[config.mk]
export PLATFORM = asap7
export DESIGN_NAME = panel_sequencer
export DESIGN_NICKNAME = d
export VERILOG_FILES = /design/src/rtl/panel_pkg.sv /design/src/rtl/bus_timer.sv /design/src/rtl/panel_sequencer.sv
export SDC_FILE = /design/constraint.sdc
export NUM_CORES = 1
export LEC_CHECK = 0
export BUFFER_PORTS_ARGS = -buffer_cell BUFx2_ASAP7_75t_R
export CAP_MARGIN = 20
export CORE_MARGIN = 3
export CORE_UTILIZATION = 39
export CORNER = WC
export CTS_CLUSTER_SIZE = 10
export DETAILED_ROUTE_END_ITERATION = 7
export PLACE_DENSITY = 0.62
export SETUP_SLACK_MARGIN = 15.0
export SLEW_MARGIN = 25
export SYNTH_ARGS = -nofsm -noshare
export SYNTH_HDL_FRONTEND = slang
export SYNTH_SLANG_ARGS = --single-unit
[constraint.sdc]
# times in ps, capacitances in fF
create_clock -name clk -period 1200 [get_ports clk]
set_clock_uncertainty 15 [all_clocks]
set_input_delay 240 -clock clk [delete_from_list [all_inputs] [get_ports clk]]
set_output_delay 240 -clock clk [all_outputs]
set_load 2 [all_outputs]
[src/rtl/panel_pkg.sv]
// Shared types and defaults for the front-panel sequencer.
// Holds the FSM state enum, command decode, width/timeout defaults and the
// display pattern shown after a bus timeout.
package panel_pkg;

    localparam int unsigned ADDR_W_DEF  = 16;
    localparam int unsigned DATA_W_DEF  = 8;
    localparam int unsigned TIMEOUT_DEF = 255;
    localparam int unsigned ENTRY_W     = 24;
    localparam int unsigned DISP_W      = 24;

    localparam logic [DISP_W-1:0] ERR_PATTERN = 24'hEEEEEE;

    typedef enum logic [1:0] {
        IDLE = 2'd0,
        REQ  = 2'd1,
        DONE = 2'd2
    } state_e;

    typedef enum logic [2:0] {
        CMD_NONE = 3'd0,
        CMD_ADDR = 3'd1,
        CMD_DEP  = 3'd2,
        CMD_EXAM = 3'd3,
        CMD_NEXT = 3'd4
    } cmd_e;

    // Fixed priority: load-address > deposit > examine > next.
    function automatic cmd_e pick_cmd(input logic a, input logic d,
                                      input logic e, input logic n);
        if (a)      return CMD_ADDR;
        else if (d) return CMD_DEP;
        else if (e) return CMD_EXAM;
        else if (n) return CMD_NEXT;
        return CMD_NONE;
    endfunction

endpackage

[src/rtl/bus_timer.sv]
// Bus-cycle watchdog counter.
// Ports: clk/rst (sync, active-high), clear_i zeroes the count, enable_i
// counts one per cycle, expired_c flags the cycle whose edge brings the
// count up to LIMIT.
module bus_timer #(
    parameter int unsigned LIMIT = 255
) (
    input  logic clk,
    input  logic rst,
    input  logic clear_i,
    input  logic enable_i,
    output logic expired_c
);

    localparam int unsigned CNT_W = (LIMIT < 2) ? 1 : $clog2(LIMIT + 1);

    logic [CNT_W-1:0] cnt_q;
    logic [CNT_W-1:0] cnt_d;

    // Next count: clear wins over enable.
    always_comb begin
        cnt_d = cnt_q;
        if (clear_i) begin
            cnt_d = '0;
        end else if (enable_i) begin
            cnt_d = cnt_q + CNT_W'(1);
        end
    end

    always_ff @(posedge clk) begin
        if (rst) begin
            cnt_q <= '0;
        end else begin
            cnt_q <= cnt_d;
        end
    end

    // Asserted while the upcoming edge would make the count equal LIMIT.
    assign expired_c = enable_i && (cnt_q == CNT_W'(LIMIT - 1));

endmodule

[src/rtl/panel_sequencer.sv]
// Front-panel sequencer: turns keypad command pulses into single bus
// transactions against a halted target and drives the panel display.
// Ports: clk/rst (sync, active-high); stopped gates command acceptance;
// entry is the keypad value; cmd_addr/cmd_exam/cmd_dep/cmd_next are
// one-cycle command pulses; mem_* is a req/ack bus master; disp_value/
// disp_load feed the display; clear_entry clears the keypad; busy marks a
// transaction in flight; err is the sticky bus-timeout flag.
module panel_sequencer
    import panel_pkg::*;
#(
    parameter int unsigned ADDR_W  = ADDR_W_DEF,
    parameter int unsigned DATA_W  = DATA_W_DEF,
    parameter int unsigned TIMEOUT = TIMEOUT_DEF
) (
    input  logic                clk,
    input  logic                rst,
    input  logic                stopped,
    input  logic [ENTRY_W-1:0]  entry,
    input  logic                cmd_addr,
    input  logic                cmd_exam,
    input  logic                cmd_dep,
    input  logic                cmd_next,
    output logic                mem_req,
    output logic                mem_we,
    output logic [ADDR_W-1:0]   mem_addr,
    output logic [DATA_W-1:0]   mem_wdata,
    input  logic                mem_ack,
    input  logic [DATA_W-1:0]   mem_rdata,
    output logic [DISP_W-1:0]   disp_value,
    output logic                disp_load,
    output logic                clear_entry,
    output logic                busy,
    output logic                err
);

    state_e              state_q, state_d;
    logic [ADDR_W-1:0]   addr_q, addr_d;
    logic                mem_req_q, mem_req_d;
    logic                mem_we_q, mem_we_d;
    logic [ADDR_W-1:0]   mem_addr_q, mem_addr_d;
    logic [DATA_W-1:0]   mem_wdata_q, mem_wdata_d;
    logic [DISP_W-1:0]   disp_value_q, disp_value_d;
    logic                disp_load_q, disp_load_d;
    logic                clear_entry_q, clear_entry_d;
    logic                busy_q, busy_d;
    logic                err_q, err_d;

    cmd_e                cmd_c;
    logic                timer_clear_c;
    logic                timer_en_c;
    logic                expired_c;

    // High keypad bits beyond the address field never reach the datapath.
    logic                unused_entry_bits;
    assign unused_entry_bits = ^entry[ENTRY_W-1:ADDR_W];

    assign cmd_c      = pick_cmd(cmd_addr, cmd_dep, cmd_exam, cmd_next);
    assign timer_en_c = (state_q == REQ);

    bus_timer #(
        .LIMIT (TIMEOUT)
    ) u_bus_timer (
        .clk       (clk),
        .rst       (rst),
        .clear_i   (timer_clear_c),
        .enable_i  (timer_en_c),
        .expired_c (expired_c)
    );

    // Next-state and output decode.
    always_comb begin
        state_d       = state_q;
        addr_d        = addr_q;
        mem_req_d     = mem_req_q;
        mem_we_d      = mem_we_q;
        mem_addr_d    = mem_addr_q;
        mem_wdata_d   = mem_wdata_q;
        disp_value_d  = disp_value_q;
        disp_load_d   = 1'b0;
        clear_entry_d = 1'b0;
        busy_d        = busy_q;
        err_d         = err_q;
        timer_clear_c = 1'b0;

        case (state_q)
            IDLE: begin
                if (stopped && (cmd_c != CMD_NONE)) begin
                    clear_entry_d = 1'b1;
                    err_d         = 1'b0;
                    if (cmd_c == CMD_ADDR) begin
                        addr_d       = entry[ADDR_W-1:0];
                        disp_value_d = DISP_W'({entry[ADDR_W-1:0], DATA_W'(0)});
                        disp_load_d  = 1'b1;
                    end else begin
                        state_d       = REQ;
                        mem_req_d     = 1'b1;
                        busy_d        = 1'b1;
                        timer_clear_c = 1'b1;
                        mem_we_d      = (cmd_c == CMD_DEP);
                        mem_addr_d    = addr_q;
                        if (cmd_c == CMD_DEP) begin
                            mem_wdata_d = entry[DATA_W-1:0];
                        end
                        if (cmd_c == CMD_NEXT) begin
                            addr_d     = addr_q + ADDR_W'(1);
                            mem_addr_d = addr_q + ADDR_W'(1);
                        end
                    end
                end
            end
            REQ: begin
                // An ack on the expiry cycle still counts as success.
                if (mem_ack) begin
                    state_d      = DONE;
                    mem_req_d    = 1'b0;
                    disp_load_d  = 1'b1;
                    disp_value_d = DISP_W'({addr_q, mem_we_q ? mem_wdata_q : mem_rdata});
                end else if (expired_c) begin
                    state_d      = IDLE;
                    mem_req_d    = 1'b0;
                    busy_d       = 1'b0;
                    err_d        = 1'b1;
                    disp_value_d = ERR_PATTERN;
                    disp_load_d  = 1'b1;
                end
            end
            DONE: begin
                state_d = IDLE;
                busy_d  = 1'b0;
                if (mem_we_q) begin
                    addr_d = addr_q + ADDR_W'(1);
                end
            end
            default: begin
                state_d = IDLE;
            end
        endcase
    end

    // State and output registers.
    always_ff @(posedge clk) begin
        if (rst) begin
            state_q       <= IDLE;
            addr_q        <= '0;
            mem_req_q     <= 1'b0;
            mem_we_q      <= 1'b0;
            mem_addr_q    <= '0;
            mem_wdata_q   <= '0;
            disp_value_q  <= '0;
            disp_load_q   <= 1'b0;
            clear_entry_q <= 1'b0;
            busy_q        <= 1'b0;
            err_q         <= 1'b0;
        end else begin
            state_q       <= state_d;
            addr_q        <= addr_d;
            mem_req_q     <= mem_req_d;
            mem_we_q      <= mem_we_d;
            mem_addr_q    <= mem_addr_d;
            mem_wdata_q   <= mem_wdata_d;
            disp_value_q  <= disp_value_d;
            disp_load_q   <= disp_load_d;
            clear_entry_q <= clear_entry_d;
            busy_q        <= busy_d;
            err_q         <= err_d;
        end
    end

    assign mem_req     = mem_req_q;
    assign mem_we      = mem_we_q;
    assign mem_addr    = mem_addr_q;
    assign mem_wdata   = mem_wdata_q;
    assign disp_value  = disp_value_q;
    assign disp_load   = disp_load_q;
    assign clear_entry = clear_entry_q;
    assign busy        = busy_q;
    assign err         = err_q;

endmodule

**Yosys cells after proc, flatten, opt, wreduce, memory -nomap -nowiden**

Cells that the tools add are included.
W data, S select, Z words.

- Output and inout port bits: 54
- Flip-flop bits (word level): 80
- Logic and storage cells: 91

- Mux-type cells: 45
- Equal/unequal tests: 13
- Add/subtract/negate cells: 2
- Bitwise logic cells: 2
- Reduce and logical (&&, ||, !) cells: 17

Operator list:

| cell | count |
|---|---|
| $mux W24 | 4 |
| $mux W16 | 4 |
| $pmux W24 S2 | 1 |
| $pmux W16 S2 | 1 |
| $mux W1 | 20 |
| $add A16 B1 Y16 const B | 1 |
| $reduce_and A4 Y1 | 4 |
| $mux W3 | 5 |
| $ne A2 B2 Y1 const B | 6 |
| $reduce_and A3 Y1 | 3 |
| $add A8 B1 Y8 const B | 1 |
| $eq A8 B8 Y1 const B | 1 |
| $mux W2 | 4 |
| $mux W8 | 1 |
| $pmux W1 S2 | 3 |
| $reduce_bool A3 Y1 | 2 |
| $reduce_and A5 Y1 | 1 |
| $pmux W2 S2 | 1 |
| $reduce_bool A2 Y1 | 2 |
| $reduce_or A2 Y1 | 2 |
| $eq A3 B1 Y1 const B | 1 |
| $eq A3 B2 Y1 const B | 1 |
| $eq A3 B3 Y1 const B | 1 |
| $ne A3 B3 Y1 const B | 1 |
| other kinds (6) | 8 |

**Depth between registers and ports, before layout**

- Depth in word-level cells: 10
- Gate-level depth with buffers: 8

**Modules after synthesis**

A second synthesis with hierarchy kept.

- Cells, all modules: 613
- Area, all modules: 72.579 sq um

By module, submodules not included:

| module | times used | area each (sq um) | sequential area each (sq um) | cells each |
|---|---|---|---|---|
| panel_sequencer | 1 | 67.447 | 20.995 | 577 |
| bus_timer | 1 | 5.132 | 2.333 | 36 |

**Worst setup path before layout**

No wires, ideal clock.

- Path type: input to register
- From: in cmd_addr
- To: reg addr_q[3]
- Required time: 1,176.5 ps
- Library setup time: 8.5 ps
- Arrival: 578.1 ps
- Slack: 598.4 ps
- Cell stages on the path: 8
- Path through: BUFx6f -> OR4x1 -> NAND3x2 -> AND2x2 -> BUFx3 -> AOI21x1 -> OA211x2 -> BUFx2

- Longest elaborated chain between the ends: 7
- Elaborated cells on any way between the ends: 13
- Classes of those cells: eq/ne: 3; mux: 7; reduce/logical: 3

Ends and longest elaborated chain:

| what | RTL line | source |
|---|---|---|
| from (decl) | panel_sequencer.sv:19 | `input logic cmd_addr,` |
| $mux W3 or $mux W1 (tied branches) | panel_pkg.sv:31 | `if (a) return CMD_ADDR;` |
| $mux W3 * | panel_pkg.sv:35 | `return CMD_NONE;` |
| $eq A3 B3 Y1 | panel_sequencer.sv:104 | `if (cmd_c == CMD_NEXT) begin` |
| $mux W16 | n/a |  |
| $mux W16 | panel_sequencer.sv:90 | `if (cmd_c == CMD_ADDR) begin` |
| $mux W16 | panel_sequencer.sv:87 | `if (stopped && (cmd_c != CMD_NONE)) begin` |
| $pmux W16 S2 | panel_sequencer.sv:85 | `case (state_q)` |
| to (signal assigned) | panel_sequencer.sv:156 | `addr_q <= addr_d;` |
| to (decl) | panel_sequencer.sv:37 | `logic [ADDR_W-1:0] addr_q, addr_d;` |

Every way passes the cells marked *; elsewhere a longest branch is shown, timed or not. The select of a mux whose other input is x is not followed.
A chain may end at the register's enable or synchronous reset.

**Worst setup path in the final report**

- From: in cmd_addr
- To: reg mem_addr_q[7], in the netlist mem_addr[7]

- Longest elaborated chain between the ends: 5
- Elaborated cells on any way between the ends: 10
- Classes of those cells: eq/ne: 2; mux: 4; bitwise: 1; reduce/logical: 3

Ends and longest elaborated chain:

| what | RTL line | source |
|---|---|---|
| $mux W3 or $mux W1 (tied branches) | panel_pkg.sv:31 |  |
| $mux W3 * | panel_pkg.sv:35 |  |
| $eq A3 B1 Y1 or $reduce_bool A3 Y1 (tied branches) | panel_sequencer.sv:90, panel_sequencer.sv:87 |  |
| $not A1 Y1 (no source line) or $logic_and A1 B1 Y1 (tied branches) | n/a |  |
| $reduce_and A3 Y1 (no source line) | n/a |  |
| to (signal assigned) | panel_sequencer.sv:159 | `mem_addr_q <= mem_addr_d;` |
| to (decl) | panel_sequencer.sv:40 | `logic [ADDR_W-1:0] mem_addr_q, mem_addr_d;` |

Every way passes the cells marked *; elsewhere a longest branch is shown, timed or not.

==> flow_summary.ini <==
[worst_setup_path]
critPathTopFamily = simple AND/OR/NAND/NOR gates
critPathMaxFanout = 28
critPathArrivalTime_ps = 828
cp_data_required_time_ps = 1270
end_kind = flip-flop
path_class = input port to flip-flop
worstSetupStartpointType = input port
crit_chain = BUFx2 > INVx1 > AND4x1 > NOR2x1 > AO32x1
worst-path-buf-inv = 2
critPathMaxStageDelay_ps = 160
slowest_stage = AND4x1

[sta]
slew_viol_final = 0
worst_pin_slew_ps = 230
fin_tns_setup_ps = 0
setup_viol = 0
grt_setup_unrepaired = no
post-route-period-util = 0.632
slew-limit-headroom = 0.282
max_freq_mhz = 1320
min_period_ps = 758
hold_viol_final = 0

[synth]
synth_cell_types = 34
syn-num-nets = 622
netlist_area_sq_um = 70.8
ys_ff_latch = 80
syn_inst = 582
yosysSeqAreaShare = 0.329
avgSynthCellArea_sq_um = 0.122
yosysWarnings = 1

[cts]
clk_latency_ps = 93
cts_made_buffers = 9
ctsResizeCount = 0
clk_pin_slew_worst_paths_ps = 37
htreeDepth = 3
cts_root_buffer = BUFx4
hold_buffers = 0
clk_path_buf_depth = 2
postCtsSetupBuffers = 0
cts_tree = done
clock_sinks = 80

[layout]
nets = 659
utilization = 0.435
layout_common_cells = BUFx2, INVx1, DFFHQNx1, OA21x2, AO21x1
layout_commonest_cell = BUFx2
drive_above_1_share = 0.350
synthToLayoutAreaGrowth_pct = 9.16
antenna_cells = 0

[grt]
overflow = 0
grt_pass1_wl_mm = 2.79
grt_max_degree = 29
grt_pass1_vias = 4793
grt_usage = 0.0576

[place]
dp_hpwl_mm = 1.43
place_congestion = 0.591
io_buffers = 85

[routing]
m4WireLength_um = 247
route.detailed.drc = 0
vias = 5515
first_iter_violations = 127
ant_nets = 0
route.m3.wl_um = 797
avgViaCountPerCell = 7.66
avgRoutedWirePerCell_um = 2.64
wl_m2_um = 782
wirelength_mm = 1.90
drt_first_pass_iters = 4

[floorplan]
die_h_um = 19.5
initial_utilization = 0.398
fp-row-count = 49
core_sq_um = 178
die_x_um = 19.5
pin_count = 94
dieArea_sq_um = 379

[power]
powerDensity_mw_per_mm2 = 1870
p_leak_nw = 939
peakVddDrop_mv = 0.519

[status]
status = finished clean

[min_path]
min_path_type = flip-flop to flip-flop

[run]
drv_cap = 0
[logic make-up (layout without fill, tap and decap cells)]
| group | count (synthesis) | in the layout | synth area share |
|---|---|---|---|
| AO/OA/AOI/OAI | 185 | 185 | 0.319 |
| AND/OR/NAND/NOR | 156 | 156 | 0.203 |
| buffers and inverters | 151 | 191 | 0.126 |
| flip-flops | 80 | 80 | 0.329 |
| XOR/XNOR | 10 | 10 | 0.0226 |
[worst paths after layout]
kind	start	end	slack [ps]	cells past startpoint
worst max register to register	state_q[0]$_SDFFE_PP0P_	addr_q[6]$_SDFFE_PP0P_	564	5
worst max-delay path	cmd_addr	mem_addr[7]$_SDFFE_PP0P_	442	5
worst min register to register	disp_value[0]$_SDFFE_PP0P_	disp_value[0]$_SDFFE_PP0P_	61	1
worst min-delay path	disp_value[0]$_SDFFE_PP0P_	disp_value[0]$_SDFFE_PP0P_	61	1
[registers in the layout (all words and copies together), names as in the netlist, 2 cells and up]
signal / count
addr_q: 16
disp_value: 24
mem_addr: 16
mem_wdata: 8
state_q: 2
u_bus_timer.cnt_q: 8
[cell type report]
cell class | count | area [sq um]
fill | 944 | 101
multi-input combinational | 351 | 38.6
sequential | 80 | 23.3
timing repair buffer | 93 | 7.04
inverter | 84 | 3.67
tap | 98 | 2.86
clock buffer | 13 | 1.79
clock inverter | 1 | 0.0729
[synth_stat cells, drive strengths merged]
master  number  area [sq um]
OR5          3         0.350
AOI21       14          1.63
NOR3         2         0.321
OR3         27          2.36
OA21        33          3.37
NOR2        16          1.40
DFFHQN      80          23.3
AO32        14          1.63
NAND3        1         0.292
INV         84          3.67
AO21        32          2.80
AO211        1         0.233
OA211       26          3.03
AO221        4         0.583
OA31         7          1.53
AND3        28          2.45
OR2         16          1.40
XOR2         1         0.160
AOI221       1         0.204
OA222        1         0.175
AOI22        1         0.146
BUF         67          5.28
AND4         5         0.510
NAND2       30          2.62
OR4         13          1.33
AO31         1         0.233
OAI21        9          1.05
AOI211       5         0.875
AO22         9          1.18
AND2        15          1.31
XNOR2        9          1.44
OAI22       27          3.94
[metrics by stage]
step | hold WS [ps] | power, mW | worst slack [ps] | cells | area (sq um)
after detailed placement | 61.8 | 0.103 | 345 | 704 | 75.1
after floorplan | 59.2 | 0.0975 | 598 | 582 | 70.8
after global placement | 61.5 | 0.103 | 356 | 702 | 74.9
after CTS | 61.8 | 0.145 | 443 | 718 | 77.0
final | 61.0 | 0.145 | 442 | 720 | 77.3
after global routing | 64.3 | 0.149 | 425 | 720 | 77.3
[power breakdown]
group	total (mW)	switching (mW)	internal, mW
Sequential	0.0709	0.00397	0.0667
Clock	0.0436	0.0211	0.0225
Combinational	0.0304	0.0158	0.0139
[routing by layer]
metal / share of wire / vias to the layer above / global-route usage
M1: - / 2075 / -
M6: 0 / 0 / 0
M2: 0.41 / 2986 / 0.135
M5: 0.037 / 0 / 0.0183
M4: 0.13 / 65 / 0.0289
M7: 0 / - / 0
M3: 0.42 / 389 / 0.0999
(Power assumes the default switching activity.)
